This design was run with modified .lib files in place of the original ASAP7 PDK's. Gate delays, capacitances and power were changed (see the excerpt below), so these are not the results of the original ASAP7. The PDK's .lef, .gds and wire RC files are unchanged.

### src/rtl/stack_pkg.sv
// Shared constants for the parametrised operand stack.
package stack_pkg;

    localparam int DEF_DBITS = 32;
    localparam int DEF_DEPTH = 16;

    localparam int ERR_W   = 3;
    localparam int ERR_OP  = 0;
    localparam int ERR_UNF = 1;
    localparam int ERR_OVF = 2;

endpackage

### src/rtl/stack_reg_file_p_if.sv
// Operation and status bundle between the datapath and the operand stack.
interface stack_reg_file_p_if
    import stack_pkg::*;
#(
    parameter int DBITS = DEF_DBITS,
    parameter int DEPTH = DEF_DEPTH
);
    localparam int CW = $clog2(DEPTH + 1);

    logic             en1;
    logic             en2;
    logic             we;
    logic             clr;
    logic             err_clr;
    logic [DBITS-1:0] din;
    logic [DBITS-1:0] dout1;
    logic [DBITS-1:0] dout2;
    logic [CW-1:0]    count;
    logic             empty;
    logic             full;
    logic             err_ovf;
    logic             err_unf;
    logic             err_op;

    modport master (
        output en1, en2, we, clr, err_clr, din,
        input  dout1, dout2, count, empty, full,
        input  err_ovf, err_unf, err_op
    );

    modport slave (
        input  en1, en2, we, clr, err_clr, din,
        output dout1, dout2, count, empty, full,
        output err_ovf, err_unf, err_op
    );

endinterface

### src/rtl/stack_mem.sv
// Stack storage: one synchronous write port, two asynchronous read ports.
module stack_mem #(
    parameter int DBITS = 32,
    parameter int DEPTH = 16,
    parameter int CW    = 5,
    parameter int AW    = 4
) (
    input  logic             clk,
    input  logic             we,
    input  logic [AW-1:0]    wa,
    input  logic [DBITS-1:0] wd,
    input  logic [CW-1:0]    ra1,
    input  logic [CW-1:0]    ra2,
    output logic [DBITS-1:0] rd1,
    output logic [DBITS-1:0] rd2
);

    logic [DBITS-1:0] mem [DEPTH];

    always_ff @(posedge clk) begin
        if (we) mem[wa] <= wd;
    end

    // Read addresses may wrap when the stack is shallow; the top masks those.
    always_comb begin
        rd1 = '0;
        rd2 = '0;
        if (ra1 < CW'(DEPTH)) rd1 = mem[ra1[AW-1:0]];
        if (ra2 < CW'(DEPTH)) rd2 = mem[ra2[AW-1:0]];
    end

endmodule

### src/rtl/stack_reg_file_p.sv
// LIFO operand stack: atomic pop-0/1/2 plus push, checked with sticky errors.
module stack_reg_file_p
    import stack_pkg::*;
#(
    parameter int DBITS = DEF_DBITS,
    parameter int DEPTH = DEF_DEPTH
) (
    input logic             clk,
    input logic             rst_n,
    stack_reg_file_p_if.slave bus
);

    localparam int CW = $clog2(DEPTH + 1);
    localparam int AW = $clog2(DEPTH);

    logic [CW-1:0]    count;
    logic [CW-1:0]    count_next;
    logic [CW-1:0]    pops;
    logic [CW-1:0]    base;
    logic [CW-1:0]    ra1;
    logic [CW-1:0]    ra2;
    logic [DBITS-1:0] rd1;
    logic [DBITS-1:0] rd2;
    logic [ERR_W-1:0] err;
    logic [ERR_W-1:0] err_new;
    logic [ERR_W-1:0] err_next;
    logic             is_op;
    logic             is_unf;
    logic             is_ovf;
    logic             legal;
    logic             wr;

    assign pops = CW'(bus.en1) + CW'(bus.en2);

    // Checks are chained so base is only meaningful once underflow is ruled out.
    always_comb begin
        is_op  = bus.en2 & ~bus.en1;
        is_unf = ~is_op & (pops > count);
        base   = count - pops;
        is_ovf = ~is_op & ~is_unf & bus.we & (base == CW'(DEPTH));
        legal  = ~bus.clr & ~is_op & ~is_unf & ~is_ovf;
        wr     = legal & bus.we;
    end

    always_comb begin
        count_next = count;
        if (bus.clr)    count_next = '0;
        else if (legal) count_next = base + CW'(bus.we);
    end

    always_comb begin
        err_new = '0;
        if (!bus.clr) begin
            err_new[ERR_OP]  = is_op;
            err_new[ERR_UNF] = is_unf;
            err_new[ERR_OVF] = is_ovf;
        end
        err_next = (bus.err_clr ? '0 : err) | err_new;
    end

    always_ff @(posedge clk or negedge rst_n) begin
        if (!rst_n) begin
            count <= '0;
            err   <= '0;
        end else begin
            count <= count_next;
            err   <= err_next;
        end
    end

    assign ra1 = count - CW'(1);
    assign ra2 = count - CW'(2);

    stack_mem #(
        .DBITS (DBITS),
        .DEPTH (DEPTH),
        .CW    (CW),
        .AW    (AW)
    ) u_mem (
        .clk (clk),
        .we  (wr),
        .wa  (base[AW-1:0]),
        .wd  (bus.din),
        .ra1 (ra1),
        .ra2 (ra2),
        .rd1 (rd1),
        .rd2 (rd2)
    );

    assign bus.dout1   = (count >= CW'(1)) ? rd1 : '0;
    assign bus.dout2   = (count >= CW'(2)) ? rd2 : '0;
    assign bus.count   = count;
    assign bus.empty   = (count == '0);
    assign bus.full    = (count == CW'(DEPTH));
    assign bus.err_op  = err[ERR_OP];
    assign bus.err_unf = err[ERR_UNF];
    assign bus.err_ovf = err[ERR_OVF];

endmodule

### src/flat_wrapper.sv
// flat-port wrapper written by rule: the top's interface ports become plain ports
module stack_reg_file_p_flat import stack_pkg::*;
#(
    parameter int DBITS = DEF_DBITS,
    parameter int DEPTH = DEF_DEPTH
)
  (clk, rst_n, bus_en1, bus_en2, bus_we, bus_clr, bus_err_clr, bus_din, bus_dout1, bus_dout2, bus_count, bus_empty, bus_full, bus_err_ovf, bus_err_unf, bus_err_op);
  stack_reg_file_p_if #(.DBITS(DBITS), .DEPTH(DEPTH)) bus_i ();
  input logic clk;
  input logic rst_n;
  input wire logic [$bits(bus_i.en1)-1:0] bus_en1;
  input wire logic [$bits(bus_i.en2)-1:0] bus_en2;
  input wire logic [$bits(bus_i.we)-1:0] bus_we;
  input wire logic [$bits(bus_i.clr)-1:0] bus_clr;
  input wire logic [$bits(bus_i.err_clr)-1:0] bus_err_clr;
  input wire logic [$bits(bus_i.din)-1:0] bus_din;
  output wire logic [$bits(bus_i.dout1)-1:0] bus_dout1;
  output wire logic [$bits(bus_i.dout2)-1:0] bus_dout2;
  output wire logic [$bits(bus_i.count)-1:0] bus_count;
  output wire logic [$bits(bus_i.empty)-1:0] bus_empty;
  output wire logic [$bits(bus_i.full)-1:0] bus_full;
  output wire logic [$bits(bus_i.err_ovf)-1:0] bus_err_ovf;
  output wire logic [$bits(bus_i.err_unf)-1:0] bus_err_unf;
  output wire logic [$bits(bus_i.err_op)-1:0] bus_err_op;
  assign bus_i.en1 = bus_en1;
  assign bus_i.en2 = bus_en2;
  assign bus_i.we = bus_we;
  assign bus_i.clr = bus_clr;
  assign bus_i.err_clr = bus_err_clr;
  assign bus_i.din = bus_din;
  assign bus_dout1 = bus_i.dout1;
  assign bus_dout2 = bus_i.dout2;
  assign bus_count = bus_i.count;
  assign bus_empty = bus_i.empty;
  assign bus_full = bus_i.full;
  assign bus_err_ovf = bus_i.err_ovf;
  assign bus_err_unf = bus_i.err_unf;
  assign bus_err_op = bus_i.err_op;
  stack_reg_file_p #(.DBITS(DBITS), .DEPTH(DEPTH)) u_core (.clk(clk), .rst_n(rst_n), .bus(bus_i));
endmodule
### config.mk
export PLATFORM = asap7
export DESIGN_NAME = stack_reg_file_p_flat
export DESIGN_NICKNAME = d
export VERILOG_FILES = /design/src/rtl/stack_pkg.sv /design/src/rtl/stack_reg_file_p_if.sv /design/src/rtl/stack_mem.sv /design/src/rtl/stack_reg_file_p.sv /design/src/flat_wrapper.sv
export SDC_FILE = /design/constraint.sdc
export NUM_CORES = 1
export LEC_CHECK = 0
export ABC_AREA = 1
export BC_NLDM_LIB_FILES = /design/modified/asap7sc7p5t_AO_RVT_FF_nldm_211120.lib /design/modified/asap7sc7p5t_INVBUF_RVT_FF_nldm_220122.lib /design/modified/asap7sc7p5t_OA_RVT_FF_nldm_211120.lib /design/modified/asap7sc7p5t_SIMPLE_RVT_FF_nldm_211120.lib /design/modified/asap7sc7p5t_SEQ_RVT_FF_nldm_220123.lib
export BUFFER_PORTS_ARGS = -buffer_cell BUFx4_ASAP7_75t_R
export CAP_MARGIN = 10
export CORE_UTILIZATION = 55
export CORNER = BC
export DETAILED_ROUTE_END_ITERATION = 10
export PLACE_DENSITY = 0.76
export SLEW_MARGIN = 20
export SYNTH_ARGS = -nofsm -noshare
export SYNTH_HDL_FRONTEND = slang
export SYNTH_SLANG_ARGS = --single-unit
### constraint.sdc
# times in ps, capacitances in fF
create_clock -name clk -period 480 [get_ports clk]
set_input_delay 48 -clock clk [delete_from_list [all_inputs] [get_ports clk]]
set_output_delay 48 -clock clk [all_outputs]
set_load 5 [all_outputs]
### asap7_excerpts/config.mk
# From asap7/config.mk (excerpt)
# A value set with ?= is a default, which the design's own settings replace.
export DONT_USE_CELLS          = *x1p*_ASAP7* *xp*_ASAP7*
export DONT_USE_CELLS          += SDF* ICG*
export IO_PLACER_H             ?= M4
export IO_PLACER_V             ?= M5
export PLACE_DENSITY ?= 0.60
export MIN_ROUTING_LAYER       ?= M2
export MIN_CLK_ROUTING_LAYER   ?= M4
export MAX_ROUTING_LAYER       ?= M7
### asap7_excerpts/tech.lef
# From asap7/lef/asap7_tech_1x_201209.lef (excerpt)
LAYER M2
  TYPE ROUTING ;
  DIRECTION HORIZONTAL ;
  WIDTH 0.018 ;
  PITCH 0.045 0.036 ;
END M2
LAYER M3
  TYPE ROUTING ;
  DIRECTION VERTICAL ;
  PITCH 0.036 ;
  WIDTH 0.018 ;
END M3
LAYER M4
  TYPE ROUTING ;
  DIRECTION HORIZONTAL ;
  PITCH 0.048 ;
  WIDTH 0.024 ;
END M4
LAYER M5
  TYPE ROUTING ;
  DIRECTION VERTICAL ;
  PITCH 0.048 ;
  WIDTH 0.024 ;
END M5
LAYER M6
  TYPE ROUTING ;
  DIRECTION HORIZONTAL ;
  PITCH 0.064 ;
  WIDTH 0.032 ;
END M6
LAYER M7
  TYPE ROUTING ;
  DIRECTION VERTICAL ;
  PITCH 0.064 ;
  WIDTH 0.032 ;
  TYPE ROUTING ;
  DIRECTION VERTICAL ;
END M7
# From asap7/lef/asap7sc7p5t_28_R_1x_220121a.lef (excerpt)
SITE asap7sc7p5t
  CLASS CORE ;
  SIZE 0.054 BY 0.270 ;
END asap7sc7p5t
### asap7_excerpts/setRC.tcl
# From asap7/setRC.tcl (excerpt)
# Resistance in kohm and capacitance in fF, per um of wire. Final timing uses extracted values instead.
set_layer_rc -layer M2 -resistance 4.62311E-02 -capacitance 1.84542E-01
set_layer_rc -layer M3 -resistance 3.63251E-02 -capacitance 1.53955E-01
set_layer_rc -layer M4 -resistance 2.03083E-02 -capacitance 1.89434E-01
set_layer_rc -layer M5 -resistance 1.93005E-02 -capacitance 1.71593E-01
set_layer_rc -layer M6 -resistance 1.18619E-02 -capacitance 1.76146E-01
set_layer_rc -layer M7 -resistance 1.25311E-02 -capacitance 1.47030E-01
set_wire_rc -signal -resistance 3.23151E-02 -capacitance 1.73323E-01
set_wire_rc -clock -resistance 5.13971E-02 -capacitance 1.44549E-01
### asap7_excerpts/modified/cells.lib
/* modified .lib (not the original values) */
/* An excerpt, not the whole library; the values are the modified ones that the flow read. It holds,
   for a selection of cell families, the type with the most instances after synthesis of run 1. It
   also covers part of the worst setup path after synthesis of run 1. Some of that path's arcs have
   their delay table, with only the index points near the path's slews and loads. Where several
   tables fit an arc's edges, the slowest sets its delay; tables that set no delay on this path are
   left out. The other tables are samples, cut to their first index points. All files have the units
   and conditions of the first. Other cells, attributes and tables are omitted. */
/* /design/modified/asap7sc7p5t_AO_RVT_FF_nldm_211120.lib (modified) */
library (asap7sc7p5t_AO_RVT_FF_nldm_211120) {
  delay_model : table_lookup;
  capacitive_load_unit (1,ff);
  leakage_power_unit : "1pW";
  time_unit : "1ps";
  voltage_unit : "1V";
  input_threshold_pct_fall : 50;
  input_threshold_pct_rise : 50;
  nom_voltage : 0.77;
  output_threshold_pct_fall : 50;
  output_threshold_pct_rise : 50;
  slew_lower_threshold_pct_fall : 10;
  slew_lower_threshold_pct_rise : 10;
  slew_upper_threshold_pct_fall : 90;
  slew_upper_threshold_pct_rise : 90;
  lu_table_template (delay_template_7x7_x1) {
    variable_1 : input_net_transition;
    variable_2 : total_output_net_capacitance;
  }
  cell (AO22x1_ASAP7_75t_R) {
    area : 0.13122;
    leakage_power () {
      value : 36.6576;
    }
    pin (Y) {
      direction : output;
      function : "(A1 * A2) + (B1 * B2)";
      timing () {
        related_pin : "A1";
        timing_sense : positive_unate;
        timing_type : combinational;
        cell_rise (delay_template_7x7_x1) {
          index_1 ("5, 10, 20");
          index_2 ("0.72, 1.44, 2.88");
          values ( \
            "17.6831, 20.5108, 25.3901", \
            "18.7788, 21.6028, 26.482", \
            "20.849, 23.6863, 28.5725" \
          );
        }
      }
    }
    pin (A1) {
      direction : input;
      capacitance : 0.539657;
      rise_capacitance : 0.539657;
      fall_capacitance : 0.539353;
    }
    pin (A2) {
      direction : input;
      capacitance : 0.586421;
      rise_capacitance : 0.579221;
      fall_capacitance : 0.586421;
    }
    pin (B1) {
      direction : input;
      capacitance : 0.571332;
      rise_capacitance : 0.571332;
      fall_capacitance : 0.564582;
    }
    pin (B2) {
      direction : input;
      capacitance : 0.605968;
      rise_capacitance : 0.605968;
      fall_capacitance : 0.605218;
    }
  }
}
/* /design/modified/asap7sc7p5t_INVBUF_RVT_FF_nldm_220122.lib (modified) */
library (asap7sc7p5t_INVBUF_RVT_FF_nldm_211120) {
  lu_table_template (delay_template_7x7_x1) {
    variable_1 : input_net_transition;
    variable_2 : total_output_net_capacitance;
  }
  cell (BUFx2_ASAP7_75t_R) {
    area : 0.0729;
    leakage_power () {
      value : 68.7131;
    }
    pin (Y) {
      direction : output;
      function : "A";
      timing () {
        related_pin : "A";
        timing_sense : positive_unate;
        timing_type : combinational;
        cell_rise (delay_template_7x7_x1) {
          index_1 ("10, 20");
          index_2 ("11.52, 23.04");
          values ( \
            "36.251, 55.6194", \
            "39.6886, 59.0707" \
          );
        }
      }
    }
    pin (A) {
      direction : input;
      capacitance : 0.536649;
      rise_capacitance : 0.536649;
      fall_capacitance : 0.536337;
    }
  }
  cell (INVx1_ASAP7_75t_R) {
    area : 0.04374;
    leakage_power () {
      value : 18.2651;
    }
    pin (Y) {
      direction : output;
      function : "!A";
      timing () {
        related_pin : "A";
        timing_sense : negative_unate;
        timing_type : combinational;
        cell_fall (delay_template_7x7_x1) {
          index_1 ("20, 40, 80");
          index_2 ("1.44, 2.88, 5.76");
          values ( \
            "16.0531, 22.6871, 33.5737", \
            "20.5664, 29.537, 43.0548", \
            "26.1095, 37.9532, 56.2905" \
          );
        }
      }
    }
    pin (A) {
      direction : input;
      capacitance : 0.895668;
      rise_capacitance : 0.895618;
      fall_capacitance : 0.895668;
    }
  }
}
/* /design/modified/asap7sc7p5t_OA_RVT_FF_nldm_211120.lib (modified) */
library (asap7sc7p5t_OA_RVT_FF_nldm_211120) {
  lu_table_template (delay_template_7x7_x1) {
    variable_1 : input_net_transition;
    variable_2 : total_output_net_capacitance;
  }
  cell (OAI21x1_ASAP7_75t_R) {
    area : 0.11664;
    leakage_power () {
      value : 48.5345;
    }
    pin (Y) {
      direction : output;
      function : "(!A1 * !A2) + (!B)";
      timing () {
        related_pin : "A1";
        timing_sense : negative_unate;
        timing_type : combinational;
        cell_rise (delay_template_7x7_x1) {
          index_1 ("5, 10, 20");
          index_2 ("0.72, 1.44");
          values ( \
            "10.3688, 12.9745", \
            "12.4161, 14.9809", \
            "15.833, 19.0053" \
          );
        }
      }
    }
    pin (A1) {
      direction : input;
      capacitance : 1.51184;
      rise_capacitance : 1.51184;
      fall_capacitance : 1.4944;
    }
    pin (A2) {
      direction : input;
      capacitance : 1.31628;
      rise_capacitance : 1.31468;
      fall_capacitance : 1.31628;
    }
    pin (B) {
      direction : input;
      capacitance : 1.68225;
      rise_capacitance : 1.68149;
      fall_capacitance : 1.68225;
    }
  }
}
/* /design/modified/asap7sc7p5t_SIMPLE_RVT_FF_nldm_211120.lib (modified) */
library (asap7sc7p5t_SIMPLE_RVT_FF_nldm_250407) {
  lu_table_template (delay_template_7x7) {
    variable_1 : input_net_transition;
    variable_2 : total_output_net_capacitance;
  }
  power_lut_template (power_template_7x7) {
    variable_1 : input_transition_time;
    variable_2 : total_output_net_capacitance;
  }
  cell (AND3x1_ASAP7_75t_R) {
    area : 0.08748;
    cell_leakage_power : 36.7549;
    leakage_power () {
      value : 36.7549;
    }
    pin (Y) {
      direction : output;
      function : "(A * B * C)";
      internal_power () {
        related_pin : "C";
        rise_power (power_template_7x7) {
          index_1 ("5, 10");
          index_2 ("0.72, 1.44");
          values ( \
            "0.543187, 0.557939", \
            "0.52717, 0.541763" \
          );
        }
      }
    }
    pin (A) {
      direction : input;
      capacitance : 0.627189;
      rise_capacitance : 0.626325;
      fall_capacitance : 0.627189;
    }
    pin (B) {
      direction : input;
      capacitance : 0.587949;
      rise_capacitance : 0.587949;
      fall_capacitance : 0.577225;
    }
    pin (C) {
      direction : input;
      capacitance : 0.6196;
      rise_capacitance : 0.6196;
      fall_capacitance : 0.608139;
    }
  }
  cell (AND4x1_ASAP7_75t_R) {
    area : 0.10206;
    pin (Y) {
      direction : output;
      function : "(A * B * C * D)";
      timing () {
        related_pin : "C";
        timing_sense : positive_unate;
        timing_type : combinational;
        cell_rise (delay_template_7x7) {
          index_1 ("10, 20, 40");
          index_2 ("0.72, 1.44, 2.88");
          values ( \
            "21.5402, 24.3706, 29.1075", \
            "22.9481, 25.7713, 30.5046", \
            "25.1027, 28.0164, 32.8556" \
          );
        }
      }
    }
    pin (A) {
      direction : input;
      capacitance : 0.631286;
      rise_capacitance : 0.630132;
      fall_capacitance : 0.631286;
    }
    pin (B) {
      direction : input;
      capacitance : 0.589305;
      rise_capacitance : 0.589305;
      fall_capacitance : 0.579183;
    }
    pin (C) {
      direction : input;
      capacitance : 0.587627;
      rise_capacitance : 0.587627;
      fall_capacitance : 0.576607;
    }
    pin (D) {
      direction : input;
      capacitance : 0.604854;
      rise_capacitance : 0.604854;
      fall_capacitance : 0.593134;
    }
  }
  cell (FAx1_ASAP7_75t_R) {
    area : 0.20412;
    cell_leakage_power : 90.1666;
    leakage_power () {
      value : 90.1666;
    }
    pin (CON) {
      direction : output;
      function : "(!A * !B) + (!A * !CI) + (!B * !CI)";
      timing () {
        related_pin : "CI";
        timing_sense : negative_unate;
        timing_type : combinational;
        when : "(!A * B)";
        cell_rise (delay_template_7x7) {
          index_1 ("20, 40");
          index_2 ("2.88, 5.76");
          values ( \
            "33.3409, 50.3333", \
            "40.5163, 57.5165" \
          );
        }
      }
    }
    pin (SN) {
      direction : output;
      function : "(A * B * !CI) + (A * !B * CI) + (!A * B * CI) + (!A * !B * !CI)";
    }
    pin (A) {
      direction : input;
      capacitance : 2.30891;
      rise_capacitance : 2.30891;
      fall_capacitance : 2.30678;
    }
    pin (B) {
      direction : input;
      capacitance : 2.53344;
      rise_capacitance : 2.52974;
      fall_capacitance : 2.53344;
    }
    pin (CI) {
      direction : input;
      capacitance : 1.86596;
      rise_capacitance : 1.86342;
      fall_capacitance : 1.86596;
    }
  }
  cell (NAND2x1_ASAP7_75t_R) {
    area : 0.08748;
    cell_leakage_power : 35.7812;
    leakage_power () {
      value : 35.7812;
    }
    pin (Y) {
      direction : output;
      function : "(!A) + (!B)";
      timing () {
        related_pin : "B";
        timing_sense : negative_unate;
        timing_type : combinational;
        cell_rise (delay_template_7x7) {
          index_1 ("5, 10");
          index_2 ("2.88, 5.76, 11.52");
          values ( \
            "11.0495, 17.9663, 31.626", \
            "12.5012, 19.4666, 33.1699" \
          );
        }
      }
      internal_power () {
        related_pin : "B";
        rise_power (power_template_7x7) {
          index_1 ("5, 10");
          index_2 ("0.72, 1.44, 2.88");
          values ( \
            "0.269352, 0.294488, 0.317488", \
            "0.245665, 0.267473, 0.29284" \
          );
        }
      }
    }
    pin (A) {
      direction : input;
      capacitance : 1.4782;
      rise_capacitance : 1.4782;
      fall_capacitance : 1.43207;
    }
    pin (B) {
      direction : input;
      capacitance : 1.48035;
      rise_capacitance : 1.47815;
      fall_capacitance : 1.48035;
    }
  }
  cell (NOR2x1_ASAP7_75t_R) {
    area : 0.08748;
    cell_leakage_power : 28.4412;
    leakage_power () {
      value : 28.4412;
    }
    pin (Y) {
      direction : output;
      function : "(!A * !B)";
      timing () {
        related_pin : "A";
        timing_sense : negative_unate;
        timing_type : combinational;
        cell_rise (delay_template_7x7) {
          index_1 ("5, 10");
          index_2 ("0.72, 1.44");
          values ( \
            "9.74749, 12.4614", \
            "11.4984, 14.2988" \
          );
        }
      }
    }
    pin (A) {
      direction : input;
      capacitance : 1.31822;
      rise_capacitance : 1.27383;
      fall_capacitance : 1.31822;
    }
    pin (B) {
      direction : input;
      capacitance : 1.33607;
      rise_capacitance : 1.33607;
      fall_capacitance : 1.3337;
    }
  }
  cell (OR2x2_ASAP7_75t_R) {
    area : 0.08748;
    pin (Y) {
      direction : output;
      function : "(A) + (B)";
      timing () {
        related_pin : "B";
        timing_sense : positive_unate;
        timing_type : combinational;
        cell_rise (delay_template_7x7) {
          index_1 ("10, 20, 40");
          index_2 ("5.76, 11.52");
          values ( \
            "23.4722, 31.9604", \
            "26.4978, 34.9869", \
            "30.8511, 39.419" \
          );
        }
      }
    }
    pin (A) {
      direction : input;
      capacitance : 0.786543;
      rise_capacitance : 0.76927;
      fall_capacitance : 0.786543;
    }
    pin (B) {
      direction : input;
      capacitance : 0.783698;
      rise_capacitance : 0.783698;
      fall_capacitance : 0.782915;
    }
  }
  cell (OR5x1_ASAP7_75t_R) {
    area : 0.11664;
    cell_leakage_power : 22.3857;
    leakage_power () {
      value : 22.3857;
    }
    pin (Y) {
      direction : output;
      function : "(A) + (B) + (C) + (D) + (E)";
    }
    pin (A) {
      direction : input;
      capacitance : 0.777256;
      rise_capacitance : 0.777256;
      fall_capacitance : 0.774647;
    }
    pin (B) {
      direction : input;
      capacitance : 0.715795;
      rise_capacitance : 0.700185;
      fall_capacitance : 0.715795;
    }
    pin (C) {
      direction : input;
      capacitance : 0.713049;
      rise_capacitance : 0.696682;
      fall_capacitance : 0.713049;
    }
    pin (D) {
      direction : input;
      capacitance : 0.713606;
      rise_capacitance : 0.695967;
      fall_capacitance : 0.713606;
    }
    pin (E) {
      direction : input;
      capacitance : 0.769459;
      rise_capacitance : 0.750697;
      fall_capacitance : 0.769459;
    }
  }
  cell (TIEHIx1_ASAP7_75t_R) {
    area : 0.04374;
    cell_leakage_power : 0.33729;
    leakage_power () {
      value : 0.33729;
    }
    pin (H) {
      direction : output;
      function : "1";
    }
  }
  cell (XOR2x2_ASAP7_75t_R) {
    area : 0.16038;
    cell_leakage_power : 94.632;
    leakage_power () {
      value : 94.632;
    }
    pin (Y) {
      direction : output;
      function : "(A * !B) + (!A * B)";
      timing () {
        related_pin : "A";
        timing_sense : non_unate;
        timing_type : combinational;
        cell_fall (delay_template_7x7) {
          index_1 ("10, 20");
          index_2 ("1.44, 2.88");
          values ( \
            "21.5017, 24.2316", \
            "24.8789, 27.5945" \
          );
        }
      }
    }
    pin (A) {
      direction : input;
      capacitance : 1.44395;
      rise_capacitance : 1.33214;
      fall_capacitance : 1.44395;
    }
    pin (B) {
      direction : input;
      capacitance : 1.56852;
      rise_capacitance : 1.56852;
      fall_capacitance : 1.55904;
    }
  }
}
/* /design/modified/asap7sc7p5t_SEQ_RVT_FF_nldm_220123.lib (modified) */
library (asap7sc7p5t_SEQ_RVT_FF_nldm_220123) {
  lu_table_template (delay_template_7x7) {
    variable_1 : input_net_transition;
    variable_2 : total_output_net_capacitance;
  }
  power_lut_template (passive_power_template_7x1) {
    variable_1 : input_transition_time;
  }
  cell (DFFHQNx1_ASAP7_75t_R) {
    area : 0.2916;
    leakage_power () {
      value : 70.8281;
    }
    pin (QN) {
      direction : output;
      function : "IQN";
      timing () {
        related_pin : "CLK";
        timing_sense : non_unate;
        timing_type : rising_edge;
        cell_rise (delay_template_7x7) {
          index_1 ("5, 10, 20");
          index_2 ("0.72, 1.44, 2.88");
          values ( \
            "37.8055, 41.5365, 47.6368", \
            "39.5671, 43.2536, 49.3609", \
            "42.4387, 46.172, 52.2712" \
          );
        }
      }
    }
    pin (CLK) {
      direction : input;
      capacitance : 0.709934;
      rise_capacitance : 0.703731;
      fall_capacitance : 0.709934;
      internal_power () {
        when : "(!D * !QN)";
        fall_power (passive_power_template_7x1) {
          index_1 ("5, 10, 20");
          values ( \
            "1.00731, 0.999183, 0.991947" \
          );
        }
      }
    }
    pin (D) {
      direction : input;
      capacitance : 0.845036;
      rise_capacitance : 0.845036;
      fall_capacitance : 0.842188;
    }
    ff (IQN,IQNN) {
      clocked_on : "CLK";
      next_state : "!D";
    }
  }
}
The following results are with the modified .lib, not the original.
# Use of the excerpt's cells after synthesis of run 1
# lib_cell count area_um2
set synth_cells_by_type {}
lappend synth_cells_by_type {NAND2x1 1469 128.508}
lappend synth_cells_by_type {INVx1 531 23.226}
lappend synth_cells_by_type {DFFHQNx1 512 149.299}
lappend synth_cells_by_type {AND3x1 382 33.417}
lappend synth_cells_by_type {BUFx2 233 16.986}
lappend synth_cells_by_type {AO22x1 201 26.375}
lappend synth_cells_by_type {NOR2x1 121 10.585}
lappend synth_cells_by_type {OAI21x1 83 9.681}
lappend synth_cells_by_type {OR5x1 81 9.448}
lappend synth_cells_by_type {AND4x1 26 2.654}
lappend synth_cells_by_type {XOR2x2 12 1.925}
lappend synth_cells_by_type {OR2x2 2 0.175}
lappend synth_cells_by_type {FAx1 1 0.204}
lappend synth_cells_by_type {TIEHIx1 1 0.044}
lappend synth_cells_by_type {{other types (26)} 708 90.454}
lappend synth_cells_by_type {{all cells} 4363 502.981}

# Slew, load and delay along the worst setup path after synthesis of run 1
# No wires, ideal clock.
dict set report synth_path_start {
  path_type {input -> register}
  port_arrival_ps 48.0
}
# lib_cell pins edge_in_out input_slew_ps fanout load_cap_fF cell_delay_ps t_out_ps
set synth_path_arcs {}
lappend synth_path_arcs {BUFx3 {A to Y} {rise to rise} 0.0 4 5.27 18.0 66.0}
lappend synth_path_arcs {XOR2x2 {A to Y} {rise to fall} 17.3 1 1.48 24.1 90.1}
lappend synth_path_arcs {NAND2x1 {B to Y} {fall to rise} 9.2 6 5.79 19.3 109.4}
lappend synth_path_arcs {INVx1 {A to Y} {rise to fall} 36.2 1 1.87 22.2 131.6}
lappend synth_path_arcs {FAx1 {CI to CON} {fall to rise} 27.4 2 3.34 38.7 170.3}
lappend synth_path_arcs {INVx1 {A to Y} {rise to fall} 62.2 2 3.58 38.2 208.5}
lappend synth_path_arcs {NAND2x2 {A to Y} {fall to rise} 48.4 5 4.96 22.6 231.0}
lappend synth_path_arcs {OR2x2 {B to Y} {rise to rise} 25.9 3 6.32 28.6 259.7}
lappend synth_path_arcs {NAND3x2 {A to Y} {rise to fall} 25.0 2 4.18 11.5 271.1}
lappend synth_path_arcs {INVx3 {A to Y} {fall to rise} 22.7 6 3.62 17.1 288.3}
lappend synth_path_arcs {BUFx3 {A to Y} {rise to rise} 20.7 10 6.77 27.2 315.5}
lappend synth_path_arcs {AND4x1 {C to Y} {rise to rise} 21.4 1 1.24 25.1 340.7}
lappend synth_path_arcs {BUFx6f {A to Y} {rise to rise} 13.9 5 4.78 18.9 359.5}
lappend synth_path_arcs {BUFx2 {A to Y} {rise to rise} 10.5 10 14.78 41.9 401.5}
lappend synth_path_arcs {NAND2x1 {B to Y} {rise to fall} 59.1 1 1.43 12.1 413.5}
lappend synth_path_arcs {NAND2x1 {A to Y} {fall to rise} 17.0 1 0.85 10.6 424.2}
dict set report synth_capture {
  t_arrival_ps 424.2
  required_ps 463.2
  setup_slack_ps 39.0
}

The following results are with the modified .lib, not the original.
==> results.txt, run 1 <==
Status: finished, violations left
Final hold vios: 0
Final ANT Viol Nets: 0
First-pass GRT wire length: 19.5 mm
Drt pass-1 iters: 5
Crit Path Category: register to output pin
# rows: 111
Cells taking the most area after synthesis: DFFHQNx1, NAND2x1, AND3x1
# nets final: 4428
Yosys cell types: 40
Endpoint class of the critical path: output pin
Skew-Pair Late Insertion Delay: 95 ps
RD Place Congestion: 0.595
CTS Buf Count: 35
ANT cells: 0
Routed wire per std cell: 2.89 µm
Post-Syn Instances: 4363
Worst hold path class: input pin to register
Startpoint Class: register
Final wirelength: 13.6 mm
Initial DRC Count: 603
Worst hold slack: 4.09 ps
Vias in the first global route: 32418
Total gr overflow: 0
Max-Cap Viols: 0
Area post-placement: 508 µm²
Clk pin slew, worst setup/hold paths: 23 ps
# port buffers: 112
R2r setup slk: 14 ps
P_leak: 200 nW
Pin count of the biggest net entering global routing: 96
Drc violations: 0
Final slew viol count: 0
Max Clk Rate: 2.02 GHz
Synth Area per Inst: 0.115 µm²
Top fanout value on the critical path: 48
Htree depth: 2
Part of the Yosys area used for sequential elements: 0.303
Asr flop ratio synth: 0.0154
Power, Total: 17.0 mW
Final Cycle Share: 1.03
Vias: 37757
Tmin final: 496 ps
Peak supply drop: 0.0167 V
Worst Clk Skew: 11.9 ps
CTS max path bufs: 3
TritonCTS clock tree: built
Worst path arrival time: 448 ps
Violated checks: negative setup slack
CTS sink cnt: 520
Max_slew headroom: 0.274
Slew @ Worst Pin: 232 ps
Initial Util: 0.556
Setup violators final: 20
Most frequent cell after synthesis: NAND2x1
CP startpoint: u_core.bus.count[0]
Data required, critical path: 432 ps
Main synth FF type: DFFHQNx1
Worst r2r src: u_core.bus.count[0]
Post-synth top cells: NAND2x1, INVx1, DFFHQNx1
Die Span X: 32.2 µm
Cell taking the most area after synthesis: DFFHQNx1
DPL Wire Length: 8.72 mm
Final Instance Area: 535 µm²
RSZ-0062 raised after global routing: true
Area fraction of the dominant cell type after synthesis: 0.297
Routed vias/inst: 8.05
# IOs: 113
Die area: 0.00104 mm²
Synth Register Bits: 520
Layout cell share with drive strength beyond 1: 0.137
Vert. Die Dim: 32.2 µm
R2R Path End: u_core.u_mem.mem[8][29]
Util after Layout: 0.591
Final Worst Setup Slack: -16.2 ps
Area grow syn2layout: 6.27%
Total Routing Usage GR: 0.152
Pwr dens: 31800 mW/mm²
Core region area: 905 µm²
Reg2Reg Depth: 16
Post-synthesis cell area: 503 µm²
Yosys warnings: 1
CP endpoint: bus_dout1[26]
Root Buffer: BUFx8
## sequential cells by signal (all words and copies together) (netlist names)
register,flops
u_core.bus.count,5
u_core.u_mem.mem,512
u_core.err,3
## cells in the final DEF, fill, tap and decap left out, drive strengths merged
| master | count |
|---|---|
| AO221 | 4 |
| CKINVDC | 3 |
| AND2 | 18 |
| AO22 | 201 |
| DFFHQN | 512 |
| AOI221 | 2 |
| OR3 | 29 |
| TIEHI | 8 |
| AOI21 | 78 |
| NOR2 | 121 |
| AO21 | 110 |
| AND4 | 28 |
| OAI21 | 83 |
| FA | 1 |
| BUF | 420 |
| XOR2 | 15 |
| NAND3 | 135 |
| DFFASRHQN | 8 |
| OR5 | 81 |
| OA21 | 2 |
| NAND2 | 1571 |
| OR2 | 2 |
| AND3 | 382 |
| INV | 539 |
| XNOR2 | 3 |
| OR4 | 53 |
| AO32 | 3 |
## logic make-up (layout without fill, tap and decap cells)
group,count (synthesis),in the layout,synth area share
DFF,520,520,0.303
other,1,8,0.0000870
xor gates and xnor gates,16,18,0.00516
buffers and inverters,924,962,0.118
adders and majority gates,1,1,0.000406
and+or+nand+nor,2418,2420,0.461
AOI/OAI and AO/OA,483,483,0.112
## power by group
part | internal (mW) | total, mW | switching, mW
combinational | 4.45 | 10.6 | 6.14
clock | 1.30 | 2.06 | 0.760
sequential | 4.04 | 4.37 | 0.329
total | 9.79 | 17.0 | 7.23
## worst min path at each step
stage                                 start                      end  depth (start not counted)
floorplan                             rst_n      u_core.bus.count[0]                          0
global placement    u_core.u_mem.mem[7][24]  u_core.u_mem.mem[7][24]                          2
detailed placement  u_core.u_mem.mem[7][24]  u_core.u_mem.mem[7][24]                          2
CTS                              bus_din[0]   u_core.u_mem.mem[7][0]                          3
global route                         bus_we   u_core.u_mem.mem[0][4]                          4
finish                               bus_we   u_core.u_mem.mem[0][0]                          4
## metal layers
metal | up-vias | global-route usage | wire (µm)
M7 | - | 0 | 0
M6 | 0 | 0 | 0
M5 | 0 | 0.0224 | 313
M4 | 299 | 0.0343 | 2150
M3 | 3330 | 0.322 | 6710
M2 | 20264 | 0.360 | 4390
M1 | 13864 | - | -
## timing repair
action | in CTS | in global routing
hold buffers | 28 | 1
gates cloned | 6 | 4
setup buffers | 22 | 22
hold endpoints to repair | 154 | 2
pin swaps | 5 | 5
endpoints found under the setup margin | 64 | 61
resized for setup | 33 | 43
## per-stage QoR
stage / cells / worst slack [ps] / setup TNS (ps)
floorplan: 4370 / 39.0 / 0
global placement: 4545 / 37.5 / 0
detailed placement: 4545 / 35.7 / 0
CTS: 4662 / 0.900 / 0
global route: 4690 / -27.4 / -348
finish: 4690 / -16.2 / -132
## final cells by class
| class | instances | area [µm²] |
|---|---|---|
| Clock buffer | 56 | 14.8 |
| Clock inverter | 5 | 0.875 |
| Fill cell | 4671 | 370 |
| Inverter | 537 | 24.1 |
| Multi-Input combinational cell | 2922 | 293 |
| Sequential cell | 520 | 152 |
| Tap cell | 278 | 8.11 |
| Tie cell | 8 | 0.350 |
| Timing Repair Buffer | 364 | 40.6 |
## worst max-delay path: stages, from the launching register on
cell and delay, ps:
DFFASRHQNx1 60, BUFx6f 26, NAND2x2 19, BUFx10 37
NOR2x1 34, OR5x1 46, NAND3x1 15, AOI21x1 10
BUFx4 31
Note: power is estimated with default switching activity, not from simulation.
==> run 2: changes to the inputs <==
- CORE_UTILIZATION: 55 -> 63
- PLACE_DENSITY: 0.76 -> 0.85
The following results are with the modified .lib, not the original.
==> results.txt, run 2 (synthesized netlist as in run 1, its figures left out) <==
Final ANT Viol Nets: 0 (unchanged)
Routed wire per std cell: 2.96 µm (was 2.89 µm)
Power, Total: 17.4 mW (was 17.0 mW)
DPL Wire Length: 8.49 mm (was 8.72 mm)
Final wirelength: 13.8 mm (was 13.6 mm)
Tmin final: 507 ps (was 496 ps)
Crit Path Category: register to output pin (unchanged)
Drt pass-1 iters: 6 (was 5)
Total Routing Usage GR: 0.169 (was 0.152)
Core region area: 792 µm² (was 905 µm²)
P_leak: 205 nW (was 200 nW)
# rows: 104 (was 111)
Largest regs: u_core.u_mem.mem x512, u_core.bus.count x5, u_core.err x3 (unchanged)
Final slew viol count: 0 (unchanged)
Max-Cap Viols: 0 (unchanged)
Max_slew headroom: 0.274 (about the same)
Die area: 915 µm² (was 0.00104 mm²)
Vias in the first global route: 32582 (was 32418)
Most frequent cells in the layout: NAND2x1, INVx1, DFFHQNx1 (unchanged)
CTS sink cnt: 520 (unchanged)
Htree depth: 2 (unchanged)
Pwr dens: 32300 mW/mm² (was 31800 mW/mm²)
# IOs: 113 (unchanged)
Status: finished, violations left (unchanged)
Worst r2r src: u_core.bus.count[0] (unchanged)
Final Cycle Share: 1.06 (was 1.03)
Initial Util: 0.635 (was 0.556)
TritonCTS clock tree: built (unchanged)
Worst Clk Skew: 11.5 ps (was 11.9 ps)
Startpoint Class: register (unchanged)
Data required, critical path: 432 ps (about the same)
RSZ-0062 raised after global routing: true (unchanged)
# port buffers: 112 (unchanged)
Vias: 38418 (was 37757)
Max FFs per register: 512 (unchanged)
Layout cell share with drive strength beyond 1: 0.142 (was 0.137)
Die Span X: 30.3 µm (was 32.2 µm)
Peak supply drop: 0.0124 V (was 0.0167 V)
Routed vias/inst: 8.24 (was 8.05)
First-pass GRT wire length: 19.3 mm (was 19.5 mm)
RD Place Congestion: 0.603 (was 0.595)
Hold EP: u_core.u_mem.mem[0][26] (was u_core.u_mem.mem[0][0])
Area grow syn2layout: 7.10% (was 6.27%)
Max Clk Rate: 1.97 GHz (was 2.02 GHz)
Biggest register: u_core.u_mem.mem (unchanged)
R2R Path End: u_core.u_mem.mem[3][25] (was u_core.u_mem.mem[8][29])
Hold depth: 3 (was 4)
Drc violations: 0 (unchanged)
Skew-Pair Late Insertion Delay: 94 ps (was 95 ps)
CTS Buf Count: 34 (was 35)
Initial DRC Count: 911 (was 603)
Commonest non-fill, non-tap cell in the layout: NAND2x1 (unchanged)
Top fanout value on the critical path: 45 (was 48)
Setup TNS: -512 ps (was -132 ps)
Vert. Die Dim: 30.3 µm (was 32.2 µm)
Endpoint class of the critical path: output pin (unchanged)
# nets final: 4418 (was 4428)
Slew @ Worst Pin: 232 ps (about the same)
Violated checks: negative setup slack (unchanged)
Total gr overflow: 0 (unchanged)
Setup violators final: 44 (was 20)
Hold_sp: bus_din[26] (was bus_we)
Worst hold path class: input pin to register (unchanged)
Final Worst Setup Slack: -27.0 ps (was -16.2 ps)
Final hold vios: 0 (unchanged)
Reg2Reg Depth: 15 (was 16)
Root Buffer: BUFx8 (unchanged)
R2r setup slk: 6 ps (was 14 ps)
Pin count of the biggest net entering global routing: 144 (was 96)
Worst path arrival time: 459 ps (was 448 ps)
ANT cells: 0 (unchanged)
Clk pin slew, worst setup/hold paths: 19 ps (was 23 ps)
CTS max path bufs: 3 (unchanged)
-- run 2: changes by cell type in the layout (fill, tap and decap cells not counted), moves of 12 or more --
cell / before / now
BUFx6f: 73 / 94
NOR2x1: 120 / 105
NOR2x2: 1 / 16
BUFx4: 99 / 85
BUFx12f: 6 / 18
BUFx3: 125 / 100
-- run 2: area by class of cell --
class / count / area (µm²)
Multi-Input combinational cell: 2919 / 294
Fill cell: 3848 / 253
Inverter: 537 / 24.0
Timing Repair Buffer: 358 / 45.1
Clock buffer: 56 / 15.0
Sequential cell: 520 / 152
Tap cell: 261 / 7.61
Clock inverter: 4 / 0.365
Tie cell: 8 / 0.350
-- run 2: where the power goes --
| group | total, mW | switching, mW | internal (mW) |
|---|---|---|---|
| clock | 2.07 | 0.758 | 1.31 |
| combinational | 11.0 | 6.24 | 4.73 |
| sequential | 4.38 | 0.342 | 4.04 |
| total | 17.4 | 7.34 | 10.1 |
-- run 2: what timing repair did --
action                     4_1_cts  5_1_grt
setup buffers                    7       35
gates cloned                     1       21
hold endpoints to repair        58        0
setup endpoints to repair       64       62
hold buffers                    22        0
resized for setup               17      134
pin swaps                        3       32
-- run 2: worst max-delay path, stage by stage, from the launching register on --
cell and delay, ps:
DFFASRHQNx1 54, BUFx10 31, BUFx6f 20, NAND2x2 13, BUFx6f 21, BUFx12f 22
NOR2x1 29, OR5x1 51, NAND3x2 14, AOI21x1 11, BUFx4 32
-- run 2: metrics by stage --
step	hold slack (ps)	utilization	cells	area, µm²	setup WS (ps)
floorplan	29.1	-	4370	503	39.0
global placement	59.0	0.642	4515	508	17.6
detailed placement	58.9	0.642	4515	508	18.0
CTS	0.0123	0.665	4605	526	0.498
global route	-0.773	0.681	4663	539	-23.8
finish	3.82	0.681	4663	539	-27.0
-- run 2: worst max-delay path by stage --
stage / from / endpoint
2_1_floorplan: bus_en1 / u_core.u_mem.mem[10][21]
3_3_place_gp: bus_en2 / u_core.u_mem.mem[3][26]
3_5_place_dp: bus_en2 / u_core.u_mem.mem[3][24]
4_1_cts: u_core.bus.count[0] / bus_dout2[22]
5_1_grt: u_core.bus.count[1] / bus_dout1[2]
6_report: u_core.bus.count[0] / bus_dout1[2]
-- run 2: per-layer routing --
metal	share of wire	routed length, µm	global-route usage
M5	0.029	406	0.0314
M6	0.0018	25	0.000473
M2	0.28	3910	0.375
M7	0.00036	5	0.000603
M3	0.50	6950	0.362
M4	0.18	2510	0.0476
